`config.mk`:
```
export PLATFORM = ihp-sg13g2
export DESIGN_NAME = data_mem_access_flat
export DESIGN_NICKNAME = d
export VERILOG_FILES = /design/src/rtl/mem_pkg.sv /design/src/rtl/data_mem_access_if.sv /design/src/rtl/load_align.sv /design/src/rtl/data_mem_access.sv /design/src/flat_wrapper.sv
export SDC_FILE = /design/constraint.sdc
export NUM_CORES = 1
export LEC_CHECK = 0
export BUFFER_PORTS_ARGS = -buffer_cell sg13g2_buf_2
export CORE_MARGIN = 35
export CORE_UTILIZATION = 50
export CTS_CLUSTER_SIZE = 6
export DETAILED_ROUTE_END_ITERATION = 8
export PLACE_DENSITY = 0.89
export SYNTH_ARGS = -nofsm -noshare
export SYNTH_HDL_FRONTEND = slang
export SYNTH_SLANG_ARGS = --single-unit
```
`constraint.sdc`:
```
create_clock -name clk -period 1.3 [get_ports clk]
set_input_delay 0.065 -clock clk [delete_from_list [all_inputs] [get_ports clk]]
set_output_delay 0.065 -clock clk [all_outputs]
set_load 0.02 [all_outputs]
```
`src/rtl/mem_pkg.sv`:
```
// Shared types and funct3 encodings for the
// MEM-stage data-memory access unit.
package mem_pkg;

  typedef enum logic [1:0] {
    IDLE,
    REQ,
    DONE
  } state_t;

  localparam logic [2:0] LB  = 3'b000;
  localparam logic [2:0] LH  = 3'b001;
  localparam logic [2:0] LW  = 3'b010;
  localparam logic [2:0] LBU = 3'b100;
  localparam logic [2:0] LHU = 3'b101;
  localparam logic [2:0] SB  = 3'b000;
  localparam logic [2:0] SH  = 3'b001;
  localparam logic [2:0] SW  = 3'b010;

endpackage

```
`src/rtl/data_mem_access_if.sv`:
```
// Data-memory req/ack bus between the MEM stage
// (master) and a variable-latency memory (slave).
interface data_mem_access_if;

  logic        dmem_req;
  logic        dmem_we;
  logic [31:0] dmem_addr;
  logic [31:0] dmem_wdata;
  logic [3:0]  dmem_be;
  logic        dmem_ack;
  logic [31:0] dmem_rdata;

  modport master (
    output dmem_req,
    output dmem_we,
    output dmem_addr,
    output dmem_wdata,
    output dmem_be,
    input  dmem_ack,
    input  dmem_rdata
  );

  modport slave (
    input  dmem_req,
    input  dmem_we,
    input  dmem_addr,
    input  dmem_wdata,
    input  dmem_be,
    output dmem_ack,
    output dmem_rdata
  );

endinterface

```
`src/rtl/load_align.sv`:
```
// Selects the addressed byte/half of a read word
// and sign- or zero-extends it per funct3.
module load_align
  import mem_pkg::*;
(
  input  logic [31:0] rdata,
  input  logic [1:0]  off,
  input  logic [2:0]  f3,
  output logic [31:0] data
);

  logic [31:0] sh;
  logic [7:0]  b;
  logic [15:0] h;

  assign sh = rdata >> {off, 3'b000};
  assign b  = sh[7:0];
  assign h  = off[1] ? rdata[31:16] : rdata[15:0];

  // extend the selected lane to 32 bits
  always_comb begin
    data = rdata;
    unique case (f3)
      LB:      data = {{24{b[7]}}, b};
      LH:      data = {{16{h[15]}}, h};
      LBU:     data = {24'h0, b};
      LHU:     data = {16'h0, h};
      default: data = rdata;
    endcase
  end

endmodule

```
`src/rtl/data_mem_access.sv`:
```
// MEM-stage initiator: req/ack data-memory access
// with pipeline stall, load formatting and timeout.
module data_mem_access
  import mem_pkg::*;
#(
  parameter int unsigned TIMEOUT = 64
) (
  input  logic        clk,
  input  logic        rst,
  input  logic        memRead_in,
  input  logic        memWrite_in,
  input  logic [31:0] ALUResult_in,
  input  logic [31:0] rs2_in,
  input  logic [31:0] inst_in,
  output logic        stall_out,
  output logic [31:0] loadData_out,
  output logic        loadValid_out,
  output logic        misaligned_out,
  output logic        busErr_out,
  data_mem_access_if.master dmem
);

  state_t      state;
  logic [7:0]  cnt;
  logic [2:0]  f3_q;
  logic [1:0]  off_q;
  logic [2:0]  f3;
  logic [1:0]  off;
  logic        rd;
  logic        wr;
  logic        ok_f3;
  logic        aligned;
  logic        go;
  logic [3:0]  be;
  logic [31:0] wdata;
  logic [31:0] ld;
  logic        unused_inst;

  assign f3  = inst_in[14:12];
  assign off = ALUResult_in[1:0];
  assign rd  = memRead_in;
  assign wr  = memWrite_in;

  assign unused_inst = ^{inst_in[31:15], inst_in[11:0]};

  // legality, alignment and store lane generation
  always_comb begin
    ok_f3 = 1'b0;
    if (rd & ~wr)
      ok_f3 = f3 inside {LB, LH, LW, LBU, LHU};
    else if (wr & ~rd)
      ok_f3 = f3 inside {SB, SH, SW};
    aligned = 1'b1;
    be      = 4'b1111;
    wdata   = rs2_in;
    case (f3[1:0])
      2'b00: begin
        be    = 4'b0001 << off;
        wdata = {4{rs2_in[7:0]}};
      end
      2'b01: begin
        aligned = ~off[0];
        be      = 4'b0011 << off;
        wdata   = {2{rs2_in[15:0]}};
      end
      default: aligned = (off == 2'b00);
    endcase
    go = ok_f3 & aligned;
  end

  assign stall_out = (state == REQ) |
                     ((state == IDLE) & go);

  load_align u_align (
    .rdata (dmem.dmem_rdata),
    .off   (off_q),
    .f3    (f3_q),
    .data  (ld)
  );

  // access FSM with registered bus and pulse outputs
  always_ff @(posedge clk or negedge rst) begin
    if (!rst) begin
      state           <= IDLE;
      cnt             <= '0;
      f3_q            <= '0;
      off_q           <= '0;
      dmem.dmem_req   <= 1'b0;
      dmem.dmem_we    <= 1'b0;
      dmem.dmem_addr  <= '0;
      dmem.dmem_wdata <= '0;
      dmem.dmem_be    <= '0;
      loadData_out    <= '0;
      loadValid_out   <= 1'b0;
      misaligned_out  <= 1'b0;
      busErr_out      <= 1'b0;
    end else begin
      loadValid_out  <= 1'b0;
      misaligned_out <= 1'b0;
      busErr_out     <= 1'b0;
      unique case (state)
        IDLE: begin
          if (go) begin
            state           <= REQ;
            cnt             <= '0;
            f3_q            <= f3;
            off_q           <= off;
            dmem.dmem_req   <= 1'b1;
            dmem.dmem_we    <= wr;
            dmem.dmem_addr  <= {ALUResult_in[31:2], 2'b00};
            dmem.dmem_wdata <= wdata;
            dmem.dmem_be    <= be;
          end else if (rd | wr) begin
            misaligned_out <= 1'b1;
          end
        end
        REQ: begin
          if (dmem.dmem_ack) begin
            state         <= DONE;
            dmem.dmem_req <= 1'b0;
            if (!dmem.dmem_we) begin
              loadData_out  <= ld;
              loadValid_out <= 1'b1;
            end
          end else if (cnt == 8'(TIMEOUT - 1)) begin
            state         <= DONE;
            dmem.dmem_req <= 1'b0;
            busErr_out    <= 1'b1;
          end else begin
            cnt <= cnt + 8'd1;
          end
        end
        DONE:    state <= IDLE;
        default: state <= IDLE;
      endcase
    end
  end

endmodule
```
`src/flat_wrapper.sv`:
```
// flat-port wrapper written by rule: the top's interface ports become plain ports
module data_mem_access_flat import mem_pkg::*;
#(
  parameter int unsigned TIMEOUT = 64
)
  (clk, rst, memRead_in, memWrite_in, ALUResult_in, rs2_in, inst_in, stall_out, loadData_out, loadValid_out, misaligned_out, busErr_out, dmem_dmem_req, dmem_dmem_we, dmem_dmem_addr, dmem_dmem_wdata, dmem_dmem_be, dmem_dmem_ack, dmem_dmem_rdata);
  data_mem_access_if dmem_i ();
  input  logic clk;
  input  logic rst;
  input  logic memRead_in;
  input  logic memWrite_in;
  input  logic [31:0] ALUResult_in;
  input  logic [31:0] rs2_in;
  input  logic [31:0] inst_in;
  output logic stall_out;
  output logic [31:0] loadData_out;
  output logic loadValid_out;
  output logic misaligned_out;
  output logic busErr_out;
  output wire logic [$bits(dmem_i.dmem_req)-1:0] dmem_dmem_req;
  output wire logic [$bits(dmem_i.dmem_we)-1:0] dmem_dmem_we;
  output wire logic [$bits(dmem_i.dmem_addr)-1:0] dmem_dmem_addr;
  output wire logic [$bits(dmem_i.dmem_wdata)-1:0] dmem_dmem_wdata;
  output wire logic [$bits(dmem_i.dmem_be)-1:0] dmem_dmem_be;
  input wire logic [$bits(dmem_i.dmem_ack)-1:0] dmem_dmem_ack;
  input wire logic [$bits(dmem_i.dmem_rdata)-1:0] dmem_dmem_rdata;
  assign dmem_dmem_req = dmem_i.dmem_req;
  assign dmem_dmem_we = dmem_i.dmem_we;
  assign dmem_dmem_addr = dmem_i.dmem_addr;
  assign dmem_dmem_wdata = dmem_i.dmem_wdata;
  assign dmem_dmem_be = dmem_i.dmem_be;
  assign dmem_i.dmem_ack = dmem_dmem_ack;
  assign dmem_i.dmem_rdata = dmem_dmem_rdata;
  data_mem_access #(.TIMEOUT(TIMEOUT)) u_core (.clk(clk), .rst(rst), .memRead_in(memRead_in), .memWrite_in(memWrite_in), .ALUResult_in(ALUResult_in), .rs2_in(rs2_in), .inst_in(inst_in), .stall_out(stall_out), .loadData_out(loadData_out), .loadValid_out(loadValid_out), .misaligned_out(misaligned_out), .busErr_out(busErr_out), .dmem(dmem_i));
endmodule
```
### Yosys cells after proc, flatten, opt, wreduce, memory -nomap -nowiden

Cells that the tools add are included.

* register bits: 118
* input port bits: 133
* output and inout port bits: 106
* logic and storage cells: 82

* add/sub/neg operators: 1
* eq/ne operators: 14
* shift-type cells: 3
* multiplexer cells: 28
* bitwise gates (word level): 10
* reduce and logical (&&, ||, !) cells: 13

Operators by type and width (number)
* 32-bit one-hot mux with 4 select lines: 1
* 32-bit one-hot mux with 2 select lines: 1
* 32-bit by 5-bit right shift with 8-bit output: 1
* 8-bit 2-to-1 mux: 3
* 16-bit 2-to-1 mux: 1
* 8-bit one-hot mux with 2 select lines: 1
* 1-bit 2-to-1 mux: 14
* 3-bit == test, second input constant: 4
* 8-bit by 1-bit adder with 8-bit output, second input constant: 1
* 8-bit by 6-bit == test with 1-bit output, second input constant: 1
* 4-bit one-hot mux with 2 select lines: 1
* 3-bit by 1-bit == test with 1-bit output, second input constant: 2
* 2-bit zero test: 3
* 3-bit zero test: 2
* 2-bit 2-to-1 mux: 3
* 3-bit AND reduction: 2
* 5-bit nonzero test: 1
* 1-bit AND: 4
* 2-bit by 1-bit == test with 1-bit output, second input constant: 2
* 2-bit != test, second input constant: 2
* 1-bit inverter: 4
* 1-bit one-hot mux with 2 select lines: 2
* 2-bit one-hot mux with 2 select lines: 1
* 2-bit AND reduction: 2
* 9 further kinds: 10

### Logic depth before layout (Yosys ltp)

Gate-level depths: netlist of the first run.

* word-level depth: 7
* depth in mapped cells: 9

### By module

Synthesis of the first run repeated with hierarchy kept, for this count alone.

* cells, all modules: 483
* area total of the unflattened synthesis: 10680.8 µm²

Modules (own cells, without submodules)
* data_mem_access: times used 1, cells each 375, area each 9523.7 µm², sequential area each 5780.7 µm²
* load_align: times used 1, cells each 108, area each 1157.0 µm², sequential area each 0.0 µm²

### Worst setup path before layout of the first run

Ideal clock, no wire load.

* path type: flip-flop to flip-flop
* start: register u_core.state[0]
* end: register, netlist name u_core.dmem.dmem_we
* arrival: 928 ps
* setup slack: 250 ps
* stages on the path, launching flop included: 9
* buffers on the path: 4
* clock period less this slack: 1050 ps
* cells stage by stage: dfrbpq_1 nor2_1 and3_1 buf_4 and2_2 buf_8 buf_16 buf_16 mux2_1

* cells in the longest elaborated chain, start to end: 2

Ends and longest elaborated chain
* start, declared: line data_mem_access.sv:23 `state_t state;`
* start signal, assigned: line data_mem_access.sv:84 `state <= IDLE;`
* start signal, assigned: line data_mem_access.sv:104 `state <= REQ;`
* start signal, assigned: line data_mem_access.sv:119 `state <= DONE;`
* 2-bit zero test: line data_mem_access.sv:101 `unique case (state)`
* 2-bit AND reduction (no source line)

No other way between the ends.
A chain may end at the register's enable or synchronous reset.

### Final worst setup path of the first run

* start: input inst_in[14]
* end: output stall_out

* cells in the longest elaborated chain, start to end: 7

Ends and longest elaborated chain
* start, declared: line flat_wrapper.sv:14 `input logic [31:0] inst_in;`
* 3-bit by 1-bit == test with 1-bit output (tied with other cells): line data_mem_access.sv:50, data_mem_access.sv:52
* 3-bit nonzero test: line data_mem_access.sv:52 `ok_f3 = f3 inside {SB, SH, SW};`
* 1-bit 2-to-1 mux: line data_mem_access.sv:51 `else if (wr & ~rd)`
* 1-bit 2-to-1 mux *: line data_mem_access.sv:49 `if (rd & ~wr)`
* 1-bit AND *: line data_mem_access.sv:68 `go = ok_f3 & aligned;`
* 1-bit AND *: line data_mem_access.sv:72 `((state == IDLE) & go);`
* 1-bit bitwise OR *: line data_mem_access.sv:71 `assign stall_out = (state == REQ) |`
* end, declared: line flat_wrapper.sv:15 `output logic stall_out;`

Mark *: on every way between the ends. The rest lies on a longest branch, timed or not.

==> impl_metrics.tcl, run 1 <==
set metrics [dict create \
    drtIter0Drc 436 \
    clk_latency_ns 0.36 \
    fmax_mhz 834 \
    worstPathMaxFanout 6 \
    dieArea_um2 47000 \
    dr.pass1.iters 5 \
    fp-row-count 38 \
    ys_warn_count 1 \
    min_path_type "primary input to flip-flop" \
    worst_setup_path_end_kind "primary output" \
    maxCapViolations 0 \
    fin_nets 1041 \
    drc 0 \
    drtAntennaViolNets 0 \
    clk_pin_slew_ns 0.02 \
    die_w_um 217 \
    violations "fanout limit" \
    antenna_found_initial 0 \
    synth_area_leaders "dfrbpq_1 54%, mux2_1 16%, buf_16 3.8%" \
    gp_congestion 0.596 \
    wl_per_cell_um 36.5 \
    synth-seq-cells 118 \
    drv_slew 0 \
    clock_path_buffers 3 \
    grt.overflow.total 0 \
    syn-instance-count 516 \
    cp.required_ns 1.24 \
    yosysTopAreaCell "dfrbpq_1" \
    gr-usage-all-layers_pct 9.06 \
    grt_setup_unrepaired "no" \
    fill_cells 782 \
    peakVddDrop_v 0.0150 \
    fanout_violations 1 \
    clock_skew_ns 0.00797 \
    synth_area_um2 10800 \
    grt_pass1_wl_um 47400 \
    synth_top_area_share_pct 53.7 \
    dp_hpwl_um 23100 \
    p_per_area_nw_per_um2 1060 \
    tns_ns 0 \
    area_growth_pct 45.9 \
    grt_pass1_vias 5625 \
    critPathKind "primary input to primary output" \
    fin_crit_sh_pct 92.2 \
    numPortBuffers 207 \
    diodes 0 \
    avgViaCountPerCell 6.28 \
    timing.hold.ws_ns 0.0346 \
    setup_violations 0 \
    num_vias 5748 \
    io_pins 239 \
    drive_above_1_share_pct 31.0 \
    timing.final.crit_period_ns 1.20 \
    hold_viol_final 0 \
    final_cell_mix "220 x buf_2, 118 x dfrbpq_1, 98 x dlygate4sd3_1" \
    cp.arrival_ns 1.13 \
    synth.distinct_cells 33 \
    cts.sinks 118 \
    p_leak_nw 508 \
    status "finished with violations" \
    cts_tree "done" \
    ys_seq_area_share_pct 53.7 \
    initial_core_util_pct 51.2 \
    nWellTaps 0 \
    max_slew.worst_pin.slew_ns 0.384 \
    cts_root_buffer "buf_8" \
    wl_um 33500 \
    grt_max_degree 17 \
    htree_levels 5 \
    numCtsBuffers 49 \
    final_common_cell "buf_2" \
    coreArea_um2 21000 \
    die_y_um 217 \
    syn_area_per_cell_um2 20.9 \
    critical_path.startpoint_type "primary input" \
    relSlewSlack_pct 84.7 \
]
path summary, 6_finish.rpt:
path	from	end	slack [ns]	cells past startpoint
setup reg to reg	u_core.off_q[1]$_DFFE_PN0P_	u_core.loadData_out[6]$_DFFE_PN0P_	0.10	4
min in group asynchronous	rst	u_core.loadData_out[0]$_DFFE_PN0P_	0.37	2
hold / removal	dmem_dmem_ack	u_core.state[1]$_DFFE_PN0P_	0.03	3
max in group asynchronous	rst	u_core.loadData_out[21]$_DFFE_PN0P_	0.29	6
hold reg to reg	u_core.loadData_out[31]$_DFFE_PN0P_	u_core.loadData_out[31]$_DFFE_PN0P_	0.30	2
setup / recovery	inst_in[14]	stall_out	0.10	8
per-layer routing:
metal   global-route usage (%)  up-vias  wire [um]
Metal5                       0        -         53
Metal4                   0.589        6       1770
Metal3                    12.4      268      12800
Metal2                    24.6     2747      18800
Metal1                       -     2727          -
final cells by class:
class                           count  area [um^2]  area share (%)
Sequential cell                   118         5780            36.8
Timing Repair Buffer              386         4160            26.5
Multi-Input combinational cell    313         3990            25.4
Clock buffer                       49         1500            9.57
Inverter                           38          207            1.32
Clock inverter                     10         54.4           0.346
Tie cell                            2         14.5          0.0924
synth_stat cells:
library cell  instances
nor3_1                4
nor4_2                1
nand2_1              17
nand3b_1              2
and2_1                4
tielo                 1
a21o_1               14
buf_1                18
buf_2                11
nand3_1               7
nand2b_1              2
or2_1                 3
nand4_1               3
nor2b_2               1
buf_16                9
buf_8                 3
nor4_1                6
dfrbpq_1            118
nor2_2                1
a221oi_1             10
or4_1                 1
and3_1               12
inv_1                38
o21ai_1              25
buf_4                 5
a22oi_1              35
a21oi_1              30
nor2_1               11
mux2_2                5
or3_1                 1
mux2_1               97
nor2b_1              20
and2_2                1
metrics by stage:
step | instances | power, mW | util [%] | area [um^2] | setup slack (ns)
floorplan | 517 | 9.41 | - | 10800 | 0.250
global placement | 756 | 10.9 | 59.6 | 12500 | 0.152
detailed placement | 757 | 11.1 | 59.6 | 12500 | 0.112
CTS | 909 | 16.4 | 74.2 | 15600 | 0.0508
global route | 916 | 17.1 | 74.7 | 15700 | 0.0201
finish | 916 | 16.6 | 74.7 | 15700 | 0.101
sequential cells by signal, indices dropped and copies added, names as in the netlist:
name,flops
u_core.f3_q,3
u_core.dmem.dmem_we,1
u_core.loadValid_out,1
u_core.dmem.dmem_addr,30
u_core.loadData_out,32
u_core.cnt,8
u_core.dmem.dmem_req,1
u_core.state,2
u_core.off_q,2
u_core.busErr_out,1
u_core.dmem.dmem_be,4
u_core.misaligned_out,1
u_core.dmem.dmem_wdata,32
critical path, stage by stage:
cell,delay [ns]
dlygate4sd3_1,0.38
buf_2,0.11
nor4_2,0.11
or2_1,0.11
buf_2,0.11
a21oi_1,0.07
nor2_1,0.06
buf_2,0.12
cell families after synthesis:
family	synth area share, %
flip-flops	53.7
AO/OA/AOI/OAI	11.2
multiplexers	17.3
AND/OR/NAND/NOR	8.60
buffers and inverters	9.19
other	0.0674
power by group:
group          internal [mW]  switching [mW]  total (mW)
combinational           1.82            2.27        4.09
sequential              6.73           0.619        7.35
clock                   3.66            1.48        5.14
total                   12.2            4.37        16.6
repair_timing:
| action | 4_1_cts | 5_1_grt |
|---|---|---|
| hold buffers | 93 | 5 |
| endpoints found under the setup margin | 0 | 5 |
| setup buffers | 0 | 2 |
| hold endpoints to repair | 94 | 5 |
| resized for setup | 0 | 3 |
Note: power is estimated with default switching activity, not from simulation.
==> run 2: changes to the inputs <==
- CORE_UTILIZATION: 50 -> 27
- PLACE_DENSITY: 0.89 -> 0.56
==> run 2 against run 1 <==
Net effect:
- the run still ends with fanout limit unresolved
- clock skew down 0.0038 ns
- combinational power down 1%
- critical path depth up 1
- global-route usage down 3.2 points
- die area up 55%
- final area up 1.2%
- fmax down 3.1%
- worst hold slack worse by 0.0060 ns
- power down 0.66%
- clock power up 0.8%
- cell count up 0.98%
- largest power group unchanged
==> impl_metrics.tcl, run 2 (synthesis results as in run 1) <==
set metrics [dict create \
    status "finished with violations" \
    violations "fanout limit" \
    p_per_area_nw_per_um2 1040 \
    drive_above_1_share_pct 31.8 \
    drc 0 \
    peakVddDrop_v 0.0242 \
    p_leak_nw 1600 \
    die_w_um 270 \
    fanout_violations 1 \
    clock_skew_ns 0.00422 \
    cts_tree "done" \
    initial_core_util_pct 27.5 \
    grt_pass1_vias 5754 \
    fill_cells 2352 \
    clock_path_buffers 3 \
    max_slew.worst_pin.slew_ns 0.344 \
    final_cell_count_no_fill 925 \
    r2r_start "u_core.state[0]$_DFFE_PN0P_" \
    wl_metal4_um 778 \
    numPortBuffers 207 \
    critPathKind "primary input to flip-flop" \
    clk_pin_slew_ns 0.02 \
    timing.final.crit_period_ns 1.24 \
    placedCellCount 764 \
    min_path_type "primary input to flip-flop" \
    multiInputGateArea_um2 3990 \
    grt.overflow.total 0 \
    worstPathMaxFanout 8 \
    cpPeakStageDelay_ns 0.38 \
    drtAntennaViolNets 0 \
    numCtsBuffers 49 \
    final_common_cell "buf_2" \
    grt_pass1_wl_um 46300 \
    antenna_found_initial 0 \
    wl_metal2_um 18500 \
    fin_util_pct 40.6 \
    grt_max_degree 17 \
    cp.arrival_ns 1.48 \
    fmax_mhz 809 \
    dp_hpwl_um 25100 \
    dieArea_um2 72700 \
    setup_violations 0 \
    worstPathCellList "dlygate4sd3_1 -> buf_2 -> o21ai_1 -> and3_1 -> and2_2 -> buf_8 -> buf_4 -> buf_1 -> mux2_2" \
    cts.sinks 118 \
    reg_top3 "u_core.dmem.dmem_wdata: 32 flops, u_core.loadData_out: 32 flops, u_core.dmem.dmem_addr: 30 flops" \
    cpMaxStageDelayCell "dlygate4sd3_1" \
    avgViaCountPerCell 5.77 \
    diodes 0 \
    cp.required_ns 1.54 \
    clk_latency_ns 0.37 \
    dr.pass1.iters 4 \
    worst_setup_path_end_kind "flip-flop" \
    final_cell_mix "221 x buf_2, 118 x dfrbpq_1, 99 x dlygate4sd3_1" \
    fin_crit_sh_pct 95.1 \
    critical_path.startpoint_type "primary input" \
    wl_um 33000 \
    hold_viol_final 0 \
    gr-usage-all-layers_pct 5.82 \
    crit_path_start "inst_in[14]" \
    wl_per_cell_um 35.6 \
    num_vias 5338 \
    io_pins 239 \
    critPathBufInv 5 \
    grt_setup_unrepaired "no" \
    crit_family "buffers and inverters" \
    coreArea_um2 39200 \
    relSlewSlack_pct 86.3 \
    ff_latch_area_um2 5780 \
    cts_root_buffer "buf_8" \
    htree_levels 5 \
    fp-row-count 52 \
    drv_slew 0 \
    nWellTaps 0 \
    gp_congestion 0.558 \
    area_growth_pct 47.7 \
    die_y_um 270 \
    hp-start "inst_in[13]" \
    route.metal3.wl_um 13700 \
    maxCapViolations 0 \
    drtIter0Drc 204 \
    fin_nets 1050 \
]
==> run 2: per-layer routing <==
metal   part of all wire [%]  GRT usage, %
Metal3                    42          8.82
Metal4                   2.4         0.192
Metal5                     0             0
Metal2                    56          14.9
==> run 2: path summary, 6_finish.rpt <==
kind	endpoint	cells after the start	slack, ns
setup / recovery	u_core.dmem.dmem_addr[22]$_DFFE_PN0P_	9	0.06
hold / removal	u_core.f3_q[1]$_DFFE_PN0P_	3	0.03
setup reg to reg	u_core.dmem.dmem_addr[22]$_DFFE_PN0P_	7	0.10
hold reg to reg	u_core.loadData_out[5]$_DFFE_PN0P_	2	0.28
max in group asynchronous	u_core.loadData_out[30]$_DFFE_PN0P_	5	0.54
min in group asynchronous	u_core.dmem.dmem_addr[19]$_DFFE_PN0P_	2	0.24
==> run 2: per-stage QoR <==
step / instance area (um^2) / setup slack (ns) / hold WS [ns] / TNS (ns) / power, mW
after floorplan: 10800 / 0.250 / 0.162 / 0 / 9.41
after global placement: 12700 / 0.0837 / 0.243 / 0 / 11.1
after detailed placement: 12700 / -0.0843 / 0.245 / -0.630 / 11.1
after CTS: 15900 / 0.0207 / 0.00427 / 0 / 16.6
after global routing: 15900 / 0.00195 / 0.0189 / 0 / 17.2
final: 15900 / 0.0637 / 0.0286 / 0 / 16.5
==> run 2: where the power goes <==
| part | internal (mW) | switching (mW) |
|---|---|---|
| combinational | 1.86 | 2.18 |
| sequential | 6.73 | 0.514 |
| clock | 3.67 | 1.51 |
==> run 2: area by class of cell <==
| type | instances | share of cell area, % |
|---|---|---|
| inverter | 38 | 1.30 |
| sequential | 118 | 36.4 |
| clock buffer | 49 | 9.46 |
| multi-input combinational | 313 | 25.1 |
| tie | 2 | 0.0913 |
| timing repair buffer | 395 | 27.3 |
| clock inverter | 10 | 0.342 |
==> run 2: tightest hold or removal path: stages <==
cell and delay [ns]:
buf_2 0.06, buf_4 0.11, mux2_1 0.12
==> run 2: timing repair <==
item,in CTS,in global routing
pin swaps,0,1
setup endpoints to repair,8,18
hold endpoints to repair,99,0
hold buffers,99,0
resized for setup,1,1
setup buffers,0,3
==> run 3: changes to the inputs <==
- HOLD_SLACK_MARGIN: unset -> 0.05
- RECOVER_POWER: unset -> 50
==> run 3 against run 2 <==
Net effect:
- the run still ends with fanout limit unresolved
- setup slack better by 0.010 ns
- non-clock buffer count up 5
- critical path depth down 3
- highest routed layer unchanged
==> impl_metrics.tcl, run 3 (synthesis results as in run 1) <==
set metrics [dict create \
    htree_levels 5 \
    worstPathMaxFanout 5 \
    area_growth_pct 47.3 \
    maxCapViolations 0 \
    drive_above_1_share_pct 24.9 \
    drtIter0Drc 236 \
    gr-usage-all-layers_pct 5.84 \
    cpMaxStageDelayCell "dlygate4sd3_1" \
    drc 0 \
    p_leak_nw 1600 \
    grt_setup_unrepaired "no" \
    fin_crit_sh_pct 94.3 \
    r2r_start "u_core.state[0]$_DFFE_PN0P_" \
    grt_pass1_vias 5768 \
    hold_depth 3 \
    cts_root_buffer "buf_8" \
    clk_pin_slew_ns 0.03 \
    antenna_found_initial 0 \
    grt_pass1_wl_um 46400 \
    p_sw_share_pct 25.8 \
    cp.required_ns 1.55 \
    hold_viol_final 0 \
    critical_path.startpoint_type "primary input" \
    wl_per_cell_um 35.6 \
    clock_skew_ns 0.00502 \
    min_path_type "primary input to flip-flop" \
    p_int_mw 12.1 \
    metal2_usage_pct 15.0 \
    worstPathCellList "dlygate4sd3_1 -> buf_2 -> a21oi_1 -> dlygate4sd3_1 -> nor4_1 -> dlygate4sd3_1" \
    peakVddDrop_v 0.0243 \
    grt.metal4_usage_pct 0.192 \
    die_y_um 270 \
    cts_tree "done" \
    coreArea_um2 39200 \
    fill_cells 2373 \
    final_common_cell "buf_2" \
    drtAntennaViolNets 0 \
    cp_common_cell "dlygate4sd3_1" \
    dp_hpwl_um 25100 \
    max_slew.worst_pin.slew_ns 0.345 \
    cpPeakStageDelay_ns 0.41 \
    hold_end "u_core.off_q[1]$_DFFE_PN0P_" \
    num_vias 5378 \
    clk_latency_ns 0.37 \
    worst_setup_path_end_kind "flip-flop" \
    multiInputGateArea_um2 3990 \
    clock_path_buffers 3 \
    diodes 0 \
    grt-busiest-layer "Metal2" \
    cp.arrival_ns 1.48 \
    power.switching_mw 4.21 \
    cts.sinks 118 \
    dieArea_um2 72700 \
    gp_congestion 0.558 \
    timing.hold.ws_ns 0.0675 \
    dp_slack_ns -0.0843 \
    pwr-share-clk_pct 31.7 \
    numPortBuffers 207 \
    setup_ws_ns 0.0742 \
    drv_slew 0 \
    p_per_area_nw_per_um2 1030 \
    pwr-share-seq_pct 44.2 \
    hp-start "ALUResult_in[1]" \
    fin_nets 1055 \
    reg2regPathDepth 7 \
    use_metal3_pct 8.82 \
    reg_top3 "u_core.dmem.dmem_wdata: 32 flops, u_core.loadData_out: 32 flops, u_core.dmem.dmem_addr: 30 flops" \
    fp-row-count 52 \
    grt_max_degree 17 \
    avgViaCountPerCell 5.78 \
    initial_core_util_pct 27.5 \
    grt.overflow.total 0 \
    status "finished with violations" \
    relSlewSlack_pct 86.2 \
    numCtsBuffers 49 \
    nWellTaps 0 \
    ff_latch_area_um2 5780 \
    final_cell_mix "160 x buf_2, 122 x buf_1, 118 x dfrbpq_1" \
    reg2reg_slack_ns 0.10 \
    setup_violations 0 \
    combPwrFrac_pct 24.1 \
    timing.final.crit_period_ns 1.23 \
    critPathKind "primary input to flip-flop" \
    io_pins 239 \
    r2r-end "u_core.dmem.dmem_addr[22]$_DFFE_PN0P_" \
    fanout_violations 1 \
    fmax_mhz 816 \
    dr.pass1.iters 4 \
    violations "fanout limit" \
    wl_um 33100 \
    die_w_um 270 \
]
run 3: layer usage:
metal	routed length, um	share of wire, %	vias up
Metal1	-	-	2739
Metal2	18800	57	2568
Metal3	13800	42	71
Metal4	522	1.6	0
Metal5	0	0	-
run 3: worst max path at each step:
| stage | startpoint | endpoint | depth (start not counted) |
|---|---|---|---|
| detailed placement | inst_in[12] | u_core.dmem.dmem_wdata[29]$_DFFE_PN0P_ | 8 |
| finish | memWrite_in | u_core.misaligned_out$_DFF_PN0_ | 6 |
| global route | u_core.state[0]$_DFFE_PN0P_ | u_core.off_q[1]$_DFFE_PN0P_ | 7 |
| global placement | inst_in[12] | u_core.dmem.dmem_addr[24]$_DFFE_PN0P_ | 7 |
| floorplan | u_core.state[0]$_DFFE_PN0P_ | u_core.dmem.dmem_we$_DFFE_PN0P_ | 8 |
| CTS | u_core.state[0]$_DFFE_PN0P_ | u_core.dmem.dmem_wdata[29]$_DFFE_PN0P_ | 7 |
run 3: worst max-delay path: cells and delay by family:
| kind | cells | cell delay (ns) |
|---|---|---|
| buffers and inverters | 4 | 1.25 |
| AO/OA/AOI/OAI | 1 | 0.04 |
| AND/OR/NAND/NOR | 1 | 0.13 |
run 3: metrics by stage:
stage	std cells	power, mW	cell area [um^2]	setup TNS, ns	utilization, %
after floorplan	517	9.41	10800	0	-
after global placement	763	11.1	12700	0	32.4
after detailed placement	764	11.1	12700	-0.630	32.4
after CTS	927	16.6	15900	0	40.7
after global routing	930	17.1	15900	0	40.5
final	930	16.4	15900	0	40.5
run 3: final cells by class:
cell class                      count  area share, %
Multi-Input combinational cell    313           25.1
Timing Repair Buffer              400           27.2
Sequential cell                   118           36.4
Clock inverter                     10          0.343
Clock buffer                       49           9.48
Inverter                           38           1.30
Tie cell                            2         0.0915
run 3: timing repair:
| item | in CTS | in global routing |
|---|---|---|
| hold buffers | 104 | 0 |
| pin swaps | 0 | 1 |
| hold endpoints to repair | 102 | 0 |
| setup buffers | 0 | 3 |
| resized for setup | 1 | 4 |
| setup endpoints to repair | 8 | 19 |
run 3: power by group through the flow:
| stage | Sequential (mW) | Combinational, mW | Clock [mW] |
|---|---|---|---|
| 2_1_floorplan | 7.85 | 1.56 | 0 |
| 3_3_place_gp | 7.25 | 3.86 | 0 |
| 3_5_place_dp | 7.27 | 3.87 | 0 |
| 4_1_cts | 7.25 | 4.10 | 5.25 |
| 5_1_grt | 7.36 | 4.25 | 5.45 |
| 6_report | 7.24 | 3.94 | 5.18 |
